<file path="src/rtl/imem_loader.sv">
// Instruction-memory loader: packs a little-endian byte stream into 32-bit words
// and writes them to IMEM, holding the CPU off until the whole program is in place.
module imem_loader #(
  parameter logic [31:0] BASE_ADDR = 32'h0000_0000,
  parameter int          MAX_WORDS = 64
) (
  input  logic        clk,
  input  logic        reset,
  input  logic        start,
  input  logic [15:0] word_count,
  input  logic        in_valid,
  input  logic [7:0]  in_data,
  output logic        in_ready,
  output logic        mem_we,
  output logic [31:0] mem_addr,
  output logic [31:0] mem_wdata,
  output logic        cpu_hold,
  output logic        busy,
  output logic        done,
  output logic        error,
  output logic [15:0] words_loaded
);

  localparam logic [15:0] MAX_W = 16'(MAX_WORDS);

  typedef enum logic [1:0] {IDLE, RECV, WRITE, DONE} state_t;

  state_t      state, state_next;
  logic [1:0]  byte_idx;
  logic [15:0] count_q;
  logic        accept;

  assign accept = in_valid && in_ready;

  always_comb begin
    state_next = state;
    case (state)
      IDLE: begin
        if (start) begin
          if (word_count == 16'd0)
            state_next = DONE;
          else if (word_count <= MAX_W)
            state_next = RECV;
        end
      end
      RECV: begin
        if (accept && byte_idx == 2'd3)
          state_next = WRITE;
      end
      WRITE: begin
        if (words_loaded + 16'd1 == count_q)
          state_next = DONE;
        else
          state_next = RECV;
      end
      DONE:    state_next = IDLE;
      default: state_next = IDLE;
    endcase
  end

  // Status outputs are decoded from the next state so they are registered yet
  // line up exactly with the state they describe.
  always_ff @(posedge clk) begin
    if (reset) begin
      state        <= IDLE;
      byte_idx     <= 2'd0;
      count_q      <= 16'd0;
      in_ready     <= 1'b0;
      mem_we       <= 1'b0;
      mem_addr     <= BASE_ADDR;
      mem_wdata    <= 32'd0;
      cpu_hold     <= 1'b0;
      busy         <= 1'b0;
      done         <= 1'b0;
      error        <= 1'b0;
      words_loaded <= 16'd0;
    end else begin
      state    <= state_next;
      in_ready <= (state_next == RECV);
      mem_we   <= (state_next == WRITE);
      done     <= (state_next == DONE);
      busy     <= (state_next == RECV) || (state_next == WRITE);
      cpu_hold <= (state_next == RECV) || (state_next == WRITE);

      case (state)
        IDLE: begin
          if (start) begin
            if (word_count > MAX_W) begin
              error <= 1'b1;
            end else begin
              error        <= 1'b0;
              words_loaded <= 16'd0;
              byte_idx     <= 2'd0;
              mem_addr     <= BASE_ADDR;
              count_q      <= word_count;
            end
          end
        end
        RECV: begin
          if (accept) begin
            mem_wdata[{byte_idx, 3'b000} +: 8] <= in_data;
            byte_idx <= byte_idx + 2'd1;
          end
        end
        WRITE: begin
          words_loaded <= words_loaded + 16'd1;
          mem_addr     <= mem_addr + 32'd4;
          byte_idx     <= 2'd0;
        end
        default: ;
      endcase
    end
  end

endmodule

</file>
<file path="config.mk">
export PLATFORM = asap7
export DESIGN_NAME = imem_loader
export DESIGN_NICKNAME = d
export VERILOG_FILES = /design/src/rtl/imem_loader.sv
export SDC_FILE = /design/constraint.sdc
export NUM_CORES = 1
export LEC_CHECK = 0
export ABC_AREA = 1
export BUFFER_PORTS_ARGS = -buffer_cell BUFx2_ASAP7_75t_R
export CORE_MARGIN = 1
export CORE_UTILIZATION = 55
export CORNER = TC
export DETAILED_ROUTE_END_ITERATION = 6
export PLACE_DENSITY = 0.8
export SETUP_SLACK_MARGIN = 5.0
export SLEW_MARGIN = 30
export SYNTH_ARGS = -nofsm -noshare
export SYNTH_HDL_FRONTEND = slang
export SYNTH_SLANG_ARGS = --single-unit
</file>
<file path="constraint.sdc">
# times in ps, capacitances in fF
create_clock -name clk -period 1000 [get_ports clk]
set_clock_uncertainty 15 [all_clocks]
set_input_delay 100 -clock clk [delete_from_list [all_inputs] [get_ports clk]]
set_output_delay 100 -clock clk [all_outputs]
set_load 0.5 [all_outputs]
</file>
==> metrics.log, run 1 <==
INFO  metric clkSinkCount = 103
INFO  metric path_cells = INVx1, NOR2x1, INVx1, BUFx6f, AO21x1, AND3x1, AOI211x1
INFO  metric synth_common_cells = 126 x INVx1, 103 x DFFHQNx1, 75 x NAND2x1
INFO  metric async_flop_share = 0%
INFO  metric final_layout_size_suffix_gt1_share = 34.6%
INFO  metric design.final.nets = 803
INFO  metric globalRouteTotalUtil = 9.59%
INFO  metric gp_routability_congestion = 0.555
INFO  metric drt_iter0_markers = 174
INFO  metric start_util = 56.7%
INFO  metric routed_wirelength = 1540 um
INFO  metric syn2layout_area_growth = 12.8%
INFO  metric cp_data_required_time = 1039 ps
INFO  metric placed_cell_area = 90.2 um^2
INFO  metric rsz0062_at_grt = no
INFO  metric fin_setup_tns = 0 ps
INFO  metric period_minus_slack = 392 ps
INFO  metric layout.cell_area.non_filler = 92.4 um^2
INFO  metric crit_start = state[0]$_SDFF_PP0_
INFO  metric synth-warning-count = 1
INFO  metric number_of_standard_cells_after_synthesis = 681
INFO  metric tightestPinTransition = 171 ps
INFO  metric max_cap_violations = 0
INFO  metric drt.antenna.violating_nets = 0
INFO  metric synth_most_common_cell = INVx1
INFO  metric cellLeakagePower = 0.0922 uW
INFO  metric core_area = 144 um^2
INFO  metric detailedPlacementHpwl = 1170 um
INFO  metric timing.slew.headroom = 46.4%
INFO  metric fmax = 2550 MHz
INFO  metric critical_path_s_slowest_cell = NOR2x1
INFO  metric cts_tree = built
INFO  metric first_pass_grt_wire_length = 2480 um
INFO  metric drt-wirelength-per-cell = 1.78 um
INFO  metric n_fill_cell = 738
INFO  metric timing.setup.critical_path_class = reg -> reg
INFO  metric fp.dieW = 14.2 um
INFO  metric netlist.area_leader.share = 36.7%
INFO  metric die_height = 14.2 um
INFO  metric post-cts-setup-buffers = 0
INFO  metric placed_cells = 850
INFO  metric finalHoldViolCount = 0
INFO  metric cts.htree.levels = 3
INFO  metric port_buffers = 111
INFO  metric postSynth.topFlopCell = DFFHQNx1
INFO  metric setup_viol = 0
INFO  metric number_of_cells_in_the_finished_layout_apart_from_fillers = 868
INFO  metric hold_path.class = reg -> reg
INFO  metric timing.critical_path.from_type = register
INFO  metric grt_overflow = 0
INFO  metric pin_count_of_the_biggest_net_entering_global_routing = 79
INFO  metric synth.yosys.seq_area_share = 36.7%
INFO  metric ir_worst_vdd = 0.784 mV
INFO  metric routed-via-count = 5801
INFO  metric maxSlewViolCount = 0
INFO  metric outcome = completed
INFO  metric drt_drc_violations_left = 0
INFO  metric route.detailed.vias_per_inst = 6.68
INFO  metric r2r_start = state[0]$_SDFF_PP0_
INFO  metric worst_ep_arrival_time = 430 ps
INFO  metric power_density = 2120 mW/mm^2
INFO  metric drt_pre_antenna_iters = 4
INFO  metric cts.root.buffer_cell = BUFx4
INFO  metric period_share = 39.2%
INFO  metric hp-start = mem_addr[30]$_SDFFE_PP0P_
INFO  metric floorplan.rows = 44
INFO  metric diodes = 0
INFO  metric yosys.area.top_type = DFFHQNx1
INFO  metric number_of_gates_resized_after_cts = 0
INFO  metric syn-cell-area = 81.9 um^2
INFO  metric average_cell_area_after_synthesis = 0.120 um^2
INFO  metric worstSkewPairLatency = 69 ps
INFO  metric endpoint_kind = register
INFO  metric fin_total_pwr = 196 uW
INFO  metric path_max_fanout = 20
INFO  metric die_area = 202 um^2
INFO  metric crit_top_cell = INVx1
INFO  metric via_count_of_the_first_global_routing_pass = 5598
INFO  metric critPathMaxStageDelay = 82 ps
INFO  metric cts_hold_buffers = 0
INFO  metric ys_seq_elements = 103
INFO  metric synth.lib_cells_used.distinct = 36
INFO  metric num_io_pins = 114
INFO  metric cts_buffer_depth = 2
INFO  metric cts_made_buffers = 9
INFO  metric worst_setup_hold_path_clk_slew = 33 ps
INFO  metric synth_top_cells_by_area = DFFHQNx1 37%, NAND2x1 8.0%, INVx1 6.7%
==> cell type report <==
class	instances	area [um^2]	area share, %
tie cells	2	0.0875	0.0947
multi-input cells	412	43.4	47.0
well taps	88	2.57	2.78
repair buffers	113	8.38	9.08
flip-flops and latches	103	30.0	32.5
clock inverters	6	0.860	0.931
clock buffers	10	1.04	1.12
inverters	134	6.02	6.52
==> layer usage <==
metal  track usage [%]  wire (um)
M2                20.1        577
M7                   0          0
M4                3.99        156
M6                   0          0
M3                19.5        747
M5                3.24         63
==> stage by stage <==
| stage | worst slack [ps] | hold WS (ps) | utilization, % |
|---|---|---|---|
| 6_report | 608 | 37.6 | 64.0 |
| 5_1_grt | 589 | 37.7 | 64.0 |
| 4_1_cts | 559 | 37.9 | 63.8 |
| 3_5_place_dp | 553 | 38.8 | 62.5 |
| 3_3_place_gp | 554 | 37.8 | 62.5 |
| 2_1_floorplan | 643 | 36.5 | - |
==> layout by cell type (no fill, tap or decap), types with 2 or more instances in the layout <==
master	netlist	final
AND2x2	33	33
AND2x4	2	2
AND3x1	38	38
AND4x1	2	2
AO21x1	37	37
AOI211x1	2	2
AOI21x1	18	18
BUFx2	28	111
BUFx4	0	9
BUFx6f	2	2
DFFHQNx1	103	103
INVx1	126	125
INVx2	7	7
INVx3	1	2
INVx5	0	5
NAND2x1	75	75
NAND2x2	8	8
NAND3x1	7	7
NOR2x1	50	50
NOR2x2	10	10
NOR3x1	8	8
OA211x2	35	35
OA21x2	23	23
OA22x2	2	2
OAI21x1	18	18
OAI22x1	3	3
OR3x1	7	7
OR4x1	7	7
TIELOx1	1	2
XOR2x1	4	4
XOR2x2	17	17
==> worst paths after layout <==
| kind | endpoint | slack, ps | cells after the start |
|---|---|---|---|
| hold reg to reg | mem_addr[30]$_SDFFE_PP0P_ | 38 | 1 |
| hold / removal | mem_addr[30]$_SDFFE_PP0P_ | 38 | 1 |
| setup reg to reg | mem_addr[13]$_SDFFE_PP0P_ | 608 | 7 |
| setup / recovery | mem_addr[13]$_SDFFE_PP0P_ | 608 | 7 |
==> where the power goes <==
| part | internal, uW | switching, uW |
|---|---|---|
| logic | 2.45 | 4.22 |
| registers | 121 | 0.0298 |
| clock network | 22.4 | 45.5 |
==> registers in the layout (all words and copies together), names as in the netlist <==
name	count
busy	1
mem_wdata	32
error	1
byte_idx	2
words_loaded	16
state	2
in_ready	1
done	1
count_q	16
mem_addr	30
mem_we	1
==> worst max-delay path, delay by kind of cell, from the launching register on <==
kind	cells	cell delay (ps)
DFF	1	74
buffers and inverters	3	136
and+or+nand+nor	2	104
AOI/OAI and AO/OA	2	44
==> logic make-up (layout without fill, tap and decap cells) <==
group	after synthesis	after routing	share of synthesized area [%]
and+or+nand+nor	250	250	30.0
buffers and inverters	165	263	10.3
AOI/OAI and AO/OA	141	141	18.9
DFF	103	103	36.7
xor gates and xnor gates	21	21	4.18
other	1	2	0.0534
Power figures use the tool's default switching activity.
==> inputs of run 2 (changes only) <==
--- a/config.mk
+++ b/config.mk
@@ -5,13 +5,13 @@
 export SDC_FILE = /design/constraint.sdc
 export NUM_CORES = 1
 export LEC_CHECK = 0
-export ABC_AREA = 1
+export ABC_AREA = 0
 export BUFFER_PORTS_ARGS = -buffer_cell BUFx2_ASAP7_75t_R
 export CORE_MARGIN = 1
-export CORE_UTILIZATION = 55
+export CORE_UTILIZATION = 51
 export CORNER = TC
 export DETAILED_ROUTE_END_ITERATION = 6
-export PLACE_DENSITY = 0.8
+export PLACE_DENSITY = 0.78
 export SETUP_SLACK_MARGIN = 5.0
 export SLEW_MARGIN = 30
 export SYNTH_ARGS = -nofsm -noshare
==> constraint.sdc (replaced) <==
# times in ps, capacitances in fF
create_clock -name clk -period 355 [get_ports clk]
set_clock_uncertainty 15 [all_clocks]
set_input_delay 35.5 -clock clk [delete_from_list [all_inputs] [get_ports clk]]
set_output_delay 35.5 -clock clk [all_outputs]
set_load 0.5 [all_outputs]
==> run 2 against run 1 <==
  * Sequential power rose to 2.8 times the previous value
  * Register-to-register slack got worse by 600 ps
  * Routed wire length rose by 8.2%
  * Cell area fell by 0.68%
  * Utilization fell by 2.1 points
  * Count of clock-buffer cells in the layout did not move
==> metrics.log, run 2 <==
INFO  metric outcome = completed (unchanged)
INFO  metric power_density = 6000 mW/mm^2 (was 2120 mW/mm^2)
INFO  metric drt_pre_antenna_iters = 4 (unchanged)
INFO  metric yosys.area.top_type = DFFHQNx1 (unchanged)
INFO  metric netlist.area_leader.share = 39.3% (was 36.7%)
INFO  metric route.detailed.vias_per_inst = 6.88 (was 6.68)
INFO  metric cellLeakagePower = 0.0949 uW (was 0.0922 uW)
INFO  metric hp-start = in_data[7] (was mem_addr[30]$_SDFFE_PP0P_)
INFO  metric average_cell_area_after_synthesis = 0.124 um^2 (was 0.120 um^2)
INFO  metric period_share = 98.9% (was 39.2%)
INFO  metric syn2layout_area_growth = 20.0% (was 12.8%)
INFO  metric routed-via-count = 5902 (was 5801)
INFO  metric worstRegToRegCells = 7 (unchanged)
INFO  metric max_cap_violations = 0 (unchanged)
INFO  metric synth.lib_cells_used.distinct = 34 (was 36)
INFO  metric first_pass_grt_wire_length = 2620 um (was 2480 um)
INFO  metric layout.cell_area.non_filler = 91.8 um^2 (was 92.4 um^2)
INFO  metric routed_wirelength = 1670 um (was 1540 um)
INFO  metric drt_iter0_markers = 130 (was 174)
INFO  metric regMostFlops = mem_wdata (unchanged)
INFO  metric final-seq-area = 30.0 um^2 (unchanged)
INFO  metric die_height = 14.2 um (about the same)
INFO  metric largest_register_ff_count = 32 (unchanged)
INFO  metric timing.critical_path.from_type = register (unchanged)
INFO  metric hold_path.class = in -> reg (was reg -> reg)
INFO  metric endpoint_kind = register (unchanged)
INFO  metric async_flop_share = 0% (unchanged)
INFO  metric synth.yosys.seq_area_share = 39.3% (was 36.7%)
INFO  metric worstSkewPairLatency = 67 ps (was 69 ps)
INFO  metric rsz0062_at_grt = yes (was no)
INFO  metric synth-warning-count = 1 (unchanged)
INFO  metric reg2reg_slack = 4 ps (was 608 ps)
INFO  metric via_count_of_the_first_global_routing_pass = 5695 (was 5598)
INFO  metric worst_setup_hold_path_clk_slew = 32 ps (was 33 ps)
INFO  metric tightestPinTransition = 136 ps (was 171 ps)
INFO  metric num_io_pins = 114 (unchanged)
INFO  metric finalHoldViolCount = 0 (unchanged)
INFO  metric synth_most_common_cell = DFFHQNx1 (was INVx1)
INFO  metric drt_drc_violations_left = 0 (unchanged)
INFO  metric core_area = 148 um^2 (was 144 um^2)
INFO  metric gp_routability_congestion = 0.533 (was 0.555)
INFO  metric final_layout_size_suffix_gt1_share = 39.7% (was 34.6%)
INFO  metric leading_cell_type_in_the_layout_fill_and_taps_excluded = BUFx2 (was INVx1)
INFO  metric final_core_util = 61.9% (was 64.0%)
INFO  metric fmax = 2850 MHz (was 2550 MHz)
INFO  metric synth_top_cells_by_area = DFFHQNx1 39%, OA211x2 6.6%, OR3x1 5.8% (was DFFHQNx1 37%, NAND2x1 8.0%, INVx1 6.7%)
INFO  metric die_area = 203 um^2 (was 202 um^2)
INFO  metric cts_buffer_depth = 2 (unchanged)
INFO  metric cts_tree = built (unchanged)
INFO  metric cts_made_buffers = 9 (unchanged)
INFO  metric start_util = 51.6% (was 56.7%)
INFO  metric worst_ep_arrival_time = 392 ps (was 430 ps)
INFO  metric postSynth.topFlopCell = DFFHQNx1 (unchanged)
INFO  metric layout.cells.most_common_list = 143 x BUFx2, 103 x DFFHQNx1, 97 x INVx1 (was 125 x INVx1, 111 x BUFx2, 103 x DFFHQNx1)
INFO  metric pin_count_of_the_biggest_net_entering_global_routing = 42 (was 79)
INFO  metric destination_of_the_worst_hold_path = mem_wdata[7]$_SDFFE_PP0P_ (was mem_addr[30]$_SDFFE_PP0P_)
INFO  metric top_regs = mem_wdata (32), mem_addr (30) (unchanged)
INFO  metric setup_viol = 0 (unchanged)
INFO  metric drt.antenna.violating_nets = 0 (unchanged)
INFO  metric design.final.nets = 792 (was 803)
INFO  metric detailedPlacementHpwl = 1200 um (was 1170 um)
INFO  metric multi_input_area = 39.1 um^2 (was 43.4 um^2)
INFO  metric layout_setup_ws = 3.86 ps (was 608 ps)
INFO  metric clkSinkCount = 103 (unchanged)
INFO  metric rr_endpoint = mem_addr[17]$_SDFFE_PP0P_ (was mem_addr[13]$_SDFFE_PP0P_)
INFO  metric r2r_start = mem_addr[2]$_SDFFE_PP0P_ (was state[0]$_SDFF_PP0_)
INFO  metric place_ws = -4.89 ps (was 553 ps)
INFO  metric number_of_standard_cells_after_synthesis = 615 (was 681)
INFO  metric globalRouteTotalUtil = 10.0% (was 9.59%)
INFO  metric number_of_cells_in_the_finished_layout_apart_from_fillers = 858 (was 868)
INFO  metric cts.root.buffer_cell = BUFx4 (unchanged)
INFO  metric floorplan.rows = 45 (was 44)
INFO  metric grt_overflow = 0 (unchanged)
INFO  metric cp_data_required_time = 396 ps (was 1039 ps)
INFO  metric placed_cells = 809 (was 850)
INFO  metric period_minus_slack = 351 ps (was 392 ps)
INFO  metric ir_worst_vdd = 1.95 mV (was 0.784 mV)
INFO  metric synth_common_cells = 103 x DFFHQNx1, 97 x INVx1, 51 x OR3x1 (was 126 x INVx1, 103 x DFFHQNx1, 75 x NAND2x1)
INFO  metric n_fill_cell = 753 (was 738)
INFO  metric fp.dieW = 14.2 um (about the same)
INFO  metric port_buffers = 111 (unchanged)
INFO  metric hold_depth = 3 (was 1)
INFO  metric drt-wirelength-per-cell = 1.95 um (was 1.78 um)
INFO  metric syn-cell-area = 76.4 um^2 (was 81.9 um^2)
INFO  metric diodes = 0 (unchanged)
INFO  metric maxSlewViolCount = 0 (unchanged)
INFO  metric timing.slew.headroom = 57.4% (was 46.4%)
INFO  metric worst_hold_slack = 4.96 ps (was 37.6 ps)
INFO  metric path_max_fanout = 4 (was 20)
INFO  metric cts.htree.levels = 3 (unchanged)
INFO  metric ys_seq_elements = 103 (unchanged)
INFO  metric timing.setup.critical_path_class = reg -> reg (unchanged)
INFO  metric placed_cell_area = 87.2 um^2 (was 90.2 um^2)
## run 2: cell types whose count changed in the layout (fill, tap and decap cells not counted), moves of 19 or more
cell     change
AND2x2      -21
AND3x1      -27
BUFx2       +32
BUFx3       +37
INVx1       -28
NAND2x1     -26
NOR2x1      -29
OR3x1       +43
XNOR2x2     +19
## run 2: worst max path at each step
stage                                  start                        end  slack, ps  depth (start not counted)
floorplan           mem_addr[5]$_SDFFE_PP0P_  mem_addr[29]$_SDFFE_PP0P_        -44                          9
global placement    mem_addr[6]$_SDFFE_PP0P_  mem_addr[17]$_SDFFE_PP0P_          1                          7
detailed placement  mem_addr[4]$_SDFFE_PP0P_  mem_addr[17]$_SDFFE_PP0P_         -5                          7
CTS                 mem_addr[6]$_SDFFE_PP0P_  mem_addr[17]$_SDFFE_PP0P_          7                          7
global route        mem_addr[2]$_SDFFE_PP0P_  mem_addr[17]$_SDFFE_PP0P_         -1                          7
finish              mem_addr[2]$_SDFFE_PP0P_  mem_addr[17]$_SDFFE_PP0P_          4                          7
## run 2: cell families (layout without fill, tap and decap cells)
family,Yosys count,count (layout),share of synthesized area [%]
xor gates and xnor gates,26,26,5.49
and+or+nand+nor,193,193,23.3
DFF,103,103,39.3
buffers and inverters,140,292,9.78
other,1,2,0.0572
AOI/OAI and AO/OA,152,152,22.1
## run 2: through the flow
| step | setup TNS (ps) | power, uW |
|---|---|---|
| after floorplan | -287 | 365 |
| after global placement | 0 | 373 |
| after detailed placement | -9.10 | 373 |
| after CTS | 0 | 549 |
| after global routing | -0.970 | 563 |
| final | 0 | 551 |
## run 2: repair_timing
action | 4_1_cts | 5_1_grt
hold buffers | 21 | 11
hold endpoints to repair | 49 | 20
resized for setup | 1 | 1
setup buffers | 1 | 1
setup endpoints to repair | 5 | 3
gates cloned | 0 | 0
pin swaps | 2 | 0
## run 2: worst max-delay path, stage by stage (launching register included)
cell and delay (ps):
DFFHQNx1 58, OR5x1 53, OR5x1 45, BUFx3 25, OR4x1 42, OR5x1 51, XNOR2x2 31, AND2x2 19
## run 2: layout make-up
| cell class | count | share of cell area [%] |
|---|---|---|
| sequential | 103 | 32.7 |
| multi-input combinational | 371 | 42.6 |
| clock buffer | 10 | 1.22 |
| tap | 90 | 2.86 |
| clock inverter | 5 | 0.969 |
| tie | 2 | 0.0953 |
| timing repair buffer | 180 | 14.9 |
| inverter | 97 | 4.62 |
## run 2: where the power goes
group	leakage [uW]	total, uW	internal [uW]	switching, uW
sequential	0.0225	341	341	0.141
clock	0.00195	187	66.3	120
combinational	0.0704	23.1	10.3	12.7
## run 2: metal layers
layer  wire length (um)  vias to the layer above  track usage, %  share of wire [%]
M1                    -                     2356               -                  -
M2                  601                     3131            21.5                 36
M3                  838                      321            20.6                 50
M4                  147                       94            2.70                8.8
M5                   82                        0            3.98                4.9
M6                    0                        0               0                  0
M7                    0                        -               0                  0
==> inputs of run 3 (changes only) <==
--- a/config.mk
+++ b/config.mk
@@ -7,10 +7,11 @@
 export LEC_CHECK = 0
 export ABC_AREA = 0
 export BUFFER_PORTS_ARGS = -buffer_cell BUFx2_ASAP7_75t_R
-export CORE_MARGIN = 1
 export CORE_UTILIZATION = 51
 export CORNER = TC
+export CTS_BUF_LIST = BUFx8_ASAP7_75t_R BUFx16f_ASAP7_75t_R
 export DETAILED_ROUTE_END_ITERATION = 6
+export MAX_ROUTING_LAYER = M5
 export PLACE_DENSITY = 0.78
 export SETUP_SLACK_MARGIN = 5.0
 export SLEW_MARGIN = 30
==> run 3 against run 2 <==
  * Fmax grew 0.39%
  * Via count shrank 2.0%
  * Critical path depth is the same
  * Clock power grew 30%
  * Cell count shrank 1.2%
  * Setup slack gained 1.3 ps
  * Sequential share of layout area shrank 0.16 points
  * Total power grew 10%
==> metrics.log, run 3 (synthesis results as in run 2) <==
INFO  metric syn2layout_area_growth = 20.6% (was 20.0%)
INFO  metric routed_wirelength = 1660 um (was 1670 um)
INFO  metric layout_setup_ws = 5.21 ps (was 3.86 ps)
INFO  metric period_minus_slack = 350 ps (was 351 ps)
INFO  metric setup_viol = 0 (unchanged)
INFO  metric m3_length = 820 um (was 838 um)
INFO  metric die_area = 203 um^2 (unchanged)
INFO  metric drt_pre_antenna_iters = 5 (was 4)
INFO  metric worstRegToRegCells = 7 (unchanged)
INFO  metric clkSinkCount = 103 (unchanged)
INFO  metric pin_count_of_the_biggest_net_entering_global_routing = 45 (was 42)
INFO  metric leading_cell_type_in_the_layout_fill_and_taps_excluded = BUFx2 (unchanged)
INFO  metric m4_length = 122 um (was 147 um)
INFO  metric hold_depth = 4 (was 3)
INFO  metric timing.setup.critical_path_class = reg -> reg (unchanged)
INFO  metric max_cap_violations = 0 (unchanged)
INFO  metric layout.cell_area.non_filler = 92.2 um^2 (was 91.8 um^2)
INFO  metric reg2reg_slack = 5 ps (was 4 ps)
INFO  metric num_io_pins = 114 (unchanged)
INFO  metric floorplan.rows = 45 (unchanged)
INFO  metric placed_cell_area = 87.2 um^2 (unchanged)
INFO  metric fmax = 2860 MHz (was 2850 MHz)
INFO  metric endpoint_kind = register (unchanged)
INFO  metric m2_wire_length = 626 um (was 601 um)
INFO  metric tightestPinTransition = 190 ps (was 136 ps)
INFO  metric drt_iter0_markers = 101 (was 130)
INFO  metric timing.slew.headroom = 40.7% (was 57.4%)
INFO  metric die_height = 14.2 um (unchanged)
INFO  metric cts.root.buffer_cell = BUFx8 (was BUFx4)
INFO  metric fin_setup_tns = 0 ps (unchanged)
INFO  metric start_util = 51.6% (unchanged)
INFO  metric hold_path.class = in -> reg (unchanged)
INFO  metric gp_routability_congestion = 0.593 (was 0.533)
INFO  metric worstSkewPairLatency = 58 ps (was 67 ps)
INFO  metric place_ws = -5.27 ps (was -4.89 ps)
INFO  metric regMostFlops = mem_wdata (unchanged)
INFO  metric grt_overflow = 0 (unchanged)
INFO  metric power.sequential.fraction = 56.4% (was 61.9%)
INFO  metric core_area = 148 um^2 (unchanged)
INFO  metric cellLeakagePower = 0.0960 uW (was 0.0949 uW)
INFO  metric ir_worst_vdd = 2.55 mV (was 1.95 mV)
INFO  metric drt-wirelength-per-cell = 1.95 um (about the same)
INFO  metric power.internal = 452 uW (was 417 uW)
INFO  metric destination_of_the_worst_hold_path = error$_SDFFE_PP0P_ (was mem_wdata[7]$_SDFFE_PP0P_)
INFO  metric drt.antenna.violating_nets = 0 (unchanged)
INFO  metric routed-via-count = 5784 (was 5902)
INFO  metric via_count_of_the_first_global_routing_pass = 5647 (was 5695)
INFO  metric rsz0062_at_grt = yes (unchanged)
INFO  metric detailedPlacementHpwl = 1220 um (was 1200 um)
INFO  metric design.final.nets = 781 (was 792)
INFO  metric drt_drc_violations_left = 0 (unchanged)
INFO  metric globalRouteTotalUtil = 13.3% (was 10.0%)
INFO  metric first_pass_grt_wire_length = 2660 um (was 2620 um)
INFO  metric maxSlewViolCount = 0 (unchanged)
INFO  metric largest_register_ff_count = 32 (unchanged)
INFO  metric sw_frac_of_total = 25.3% (was 24.2%)
INFO  metric cts.htree.levels = 3 (unchanged)
INFO  metric worst_setup_hold_path_clk_slew = 21 ps (was 32 ps)
INFO  metric outcome = completed (unchanged)
INFO  metric cts_buffer_depth = 2 (unchanged)
INFO  metric fp.dieW = 14.2 um (unchanged)
INFO  metric path_max_fanout = 4 (unchanged)
INFO  metric top_regs = mem_wdata (32), mem_addr (30) (unchanged)
INFO  metric finalHoldViolCount = 0 (unchanged)
INFO  metric pwr-share-clk = 40.2% (was 33.9%)
INFO  metric final_layout_size_suffix_gt1_share = 38.9% (was 39.7%)
INFO  metric worst_ep_arrival_time = 380 ps (was 392 ps)
INFO  metric layout.cells.most_common_list = 128 x BUFx2, 103 x DFFHQNx1, 97 x INVx1 (was 143 x BUFx2, 103 x DFFHQNx1, 97 x INVx1)
INFO  metric cts_tree = built (unchanged)
INFO  metric rr_endpoint = mem_addr[17]$_SDFFE_PP0P_ (unchanged)
INFO  metric route.detailed.vias_per_inst = 6.82 (was 6.88)
INFO  metric r2r_start = mem_addr[2]$_SDFFE_PP0P_ (unchanged)
INFO  metric hp-start = start (was in_data[7])
INFO  metric timing.critical_path.from_type = register (unchanged)
INFO  metric port_buffers = 111 (unchanged)
INFO  metric diodes = 0 (unchanged)
INFO  metric power_density = 6570 mW/mm^2 (was 6000 mW/mm^2)
INFO  metric cp_data_required_time = 385 ps (was 396 ps)
INFO  metric p_sw = 153 uW (was 133 uW)
INFO  metric cts_made_buffers = 9 (unchanged)
INFO  metric comb_power_share = 3.3% (was 4.2%)
INFO  metric period_share = 98.5% (was 98.9%)
==> run 3: through the flow <==
| stage | std cells | hold slack, ps | util (%) | total power [uW] |
|---|---|---|---|---|
| 5_1_grt | 848 | 1.81 | 62.2 | 618 |
| 3_5_place_dp | 809 | 42.2 | 58.8 | 373 |
| 3_3_place_gp | 809 | 41.4 | 58.8 | 373 |
| 4_1_cts | 843 | 0.111 | 61.9 | 606 |
| 6_report | 848 | 1.34 | 62.2 | 605 |
| 2_1_floorplan | 616 | 39.5 | - | 365 |
==> run 3: power groups by stage <==
| stage | Clock, uW | Sequential [uW] | Combinational (uW) |
|---|---|---|---|
| global placement | 0 | 356 | 16.9 |
| floorplan | 0 | 356 | 9.30 |
| global route | 255 | 342 | 21.2 |
| detailed placement | 0 | 356 | 16.9 |
| CTS | 244 | 342 | 20.0 |
| finish | 244 | 342 | 20.2 |
==> run 3: worst max-delay path by stage <==
stage,startpoint,end,cells past startpoint
2_1_floorplan,mem_addr[5]$_SDFFE_PP0P_,mem_addr[29]$_SDFFE_PP0P_,9
3_3_place_gp,mem_addr[6]$_SDFFE_PP0P_,mem_addr[17]$_SDFFE_PP0P_,7
3_5_place_dp,mem_addr[4]$_SDFFE_PP0P_,mem_addr[17]$_SDFFE_PP0P_,7
4_1_cts,mem_addr[4]$_SDFFE_PP0P_,mem_addr[17]$_SDFFE_PP0P_,7
5_1_grt,mem_addr[5]$_SDFFE_PP0P_,mem_addr[17]$_SDFFE_PP0P_,7
6_report,mem_addr[2]$_SDFFE_PP0P_,mem_addr[17]$_SDFFE_PP0P_,7
==> run 3: timing repair <==
| action | in CTS | in global routing |
|---|---|---|
| endpoints found under the setup margin | 5 | 7 |
| setup buffers | 2 | 4 |
| hold endpoints to repair | 34 | 3 |
| pin swaps | 1 | 1 |
| resized for setup | 0 | 2 |
| hold buffers | 16 | 1 |
==> run 3: area by class of cell <==
type | count | area (um^2)
Timing Repair Buffer | 169 | 12.9
Inverter | 97 | 4.24
Sequential cell | 103 | 30.0
Multi-Input combinational cell | 371 | 39.1
Tap cell | 90 | 2.62
Tie cell | 2 | 0.0875
Fill cell | 778 | 56.1
Clock buffer | 9 | 1.57
Clock inverter | 7 | 1.63
==> run 3: metal layers <==
metal	part of all wire, %	vias up	global-route usage [%]
M1	-	2337	-
M2	38	3039	22.1
M3	50	319	21.1
M4	7.4	89	2.80
M5	5.2	0	3.71
M6	0	0	-
M7	0	-	-
==> run 3: worst max-delay path, stage by stage (launching register included) <==
cell and delay, ps:
DFFHQNx1 55, OR5x1 53, OR5x1 45, BUFx3 25, OR4x1 42, OR5x1 51, XNOR2x2 31, AND2x2 19
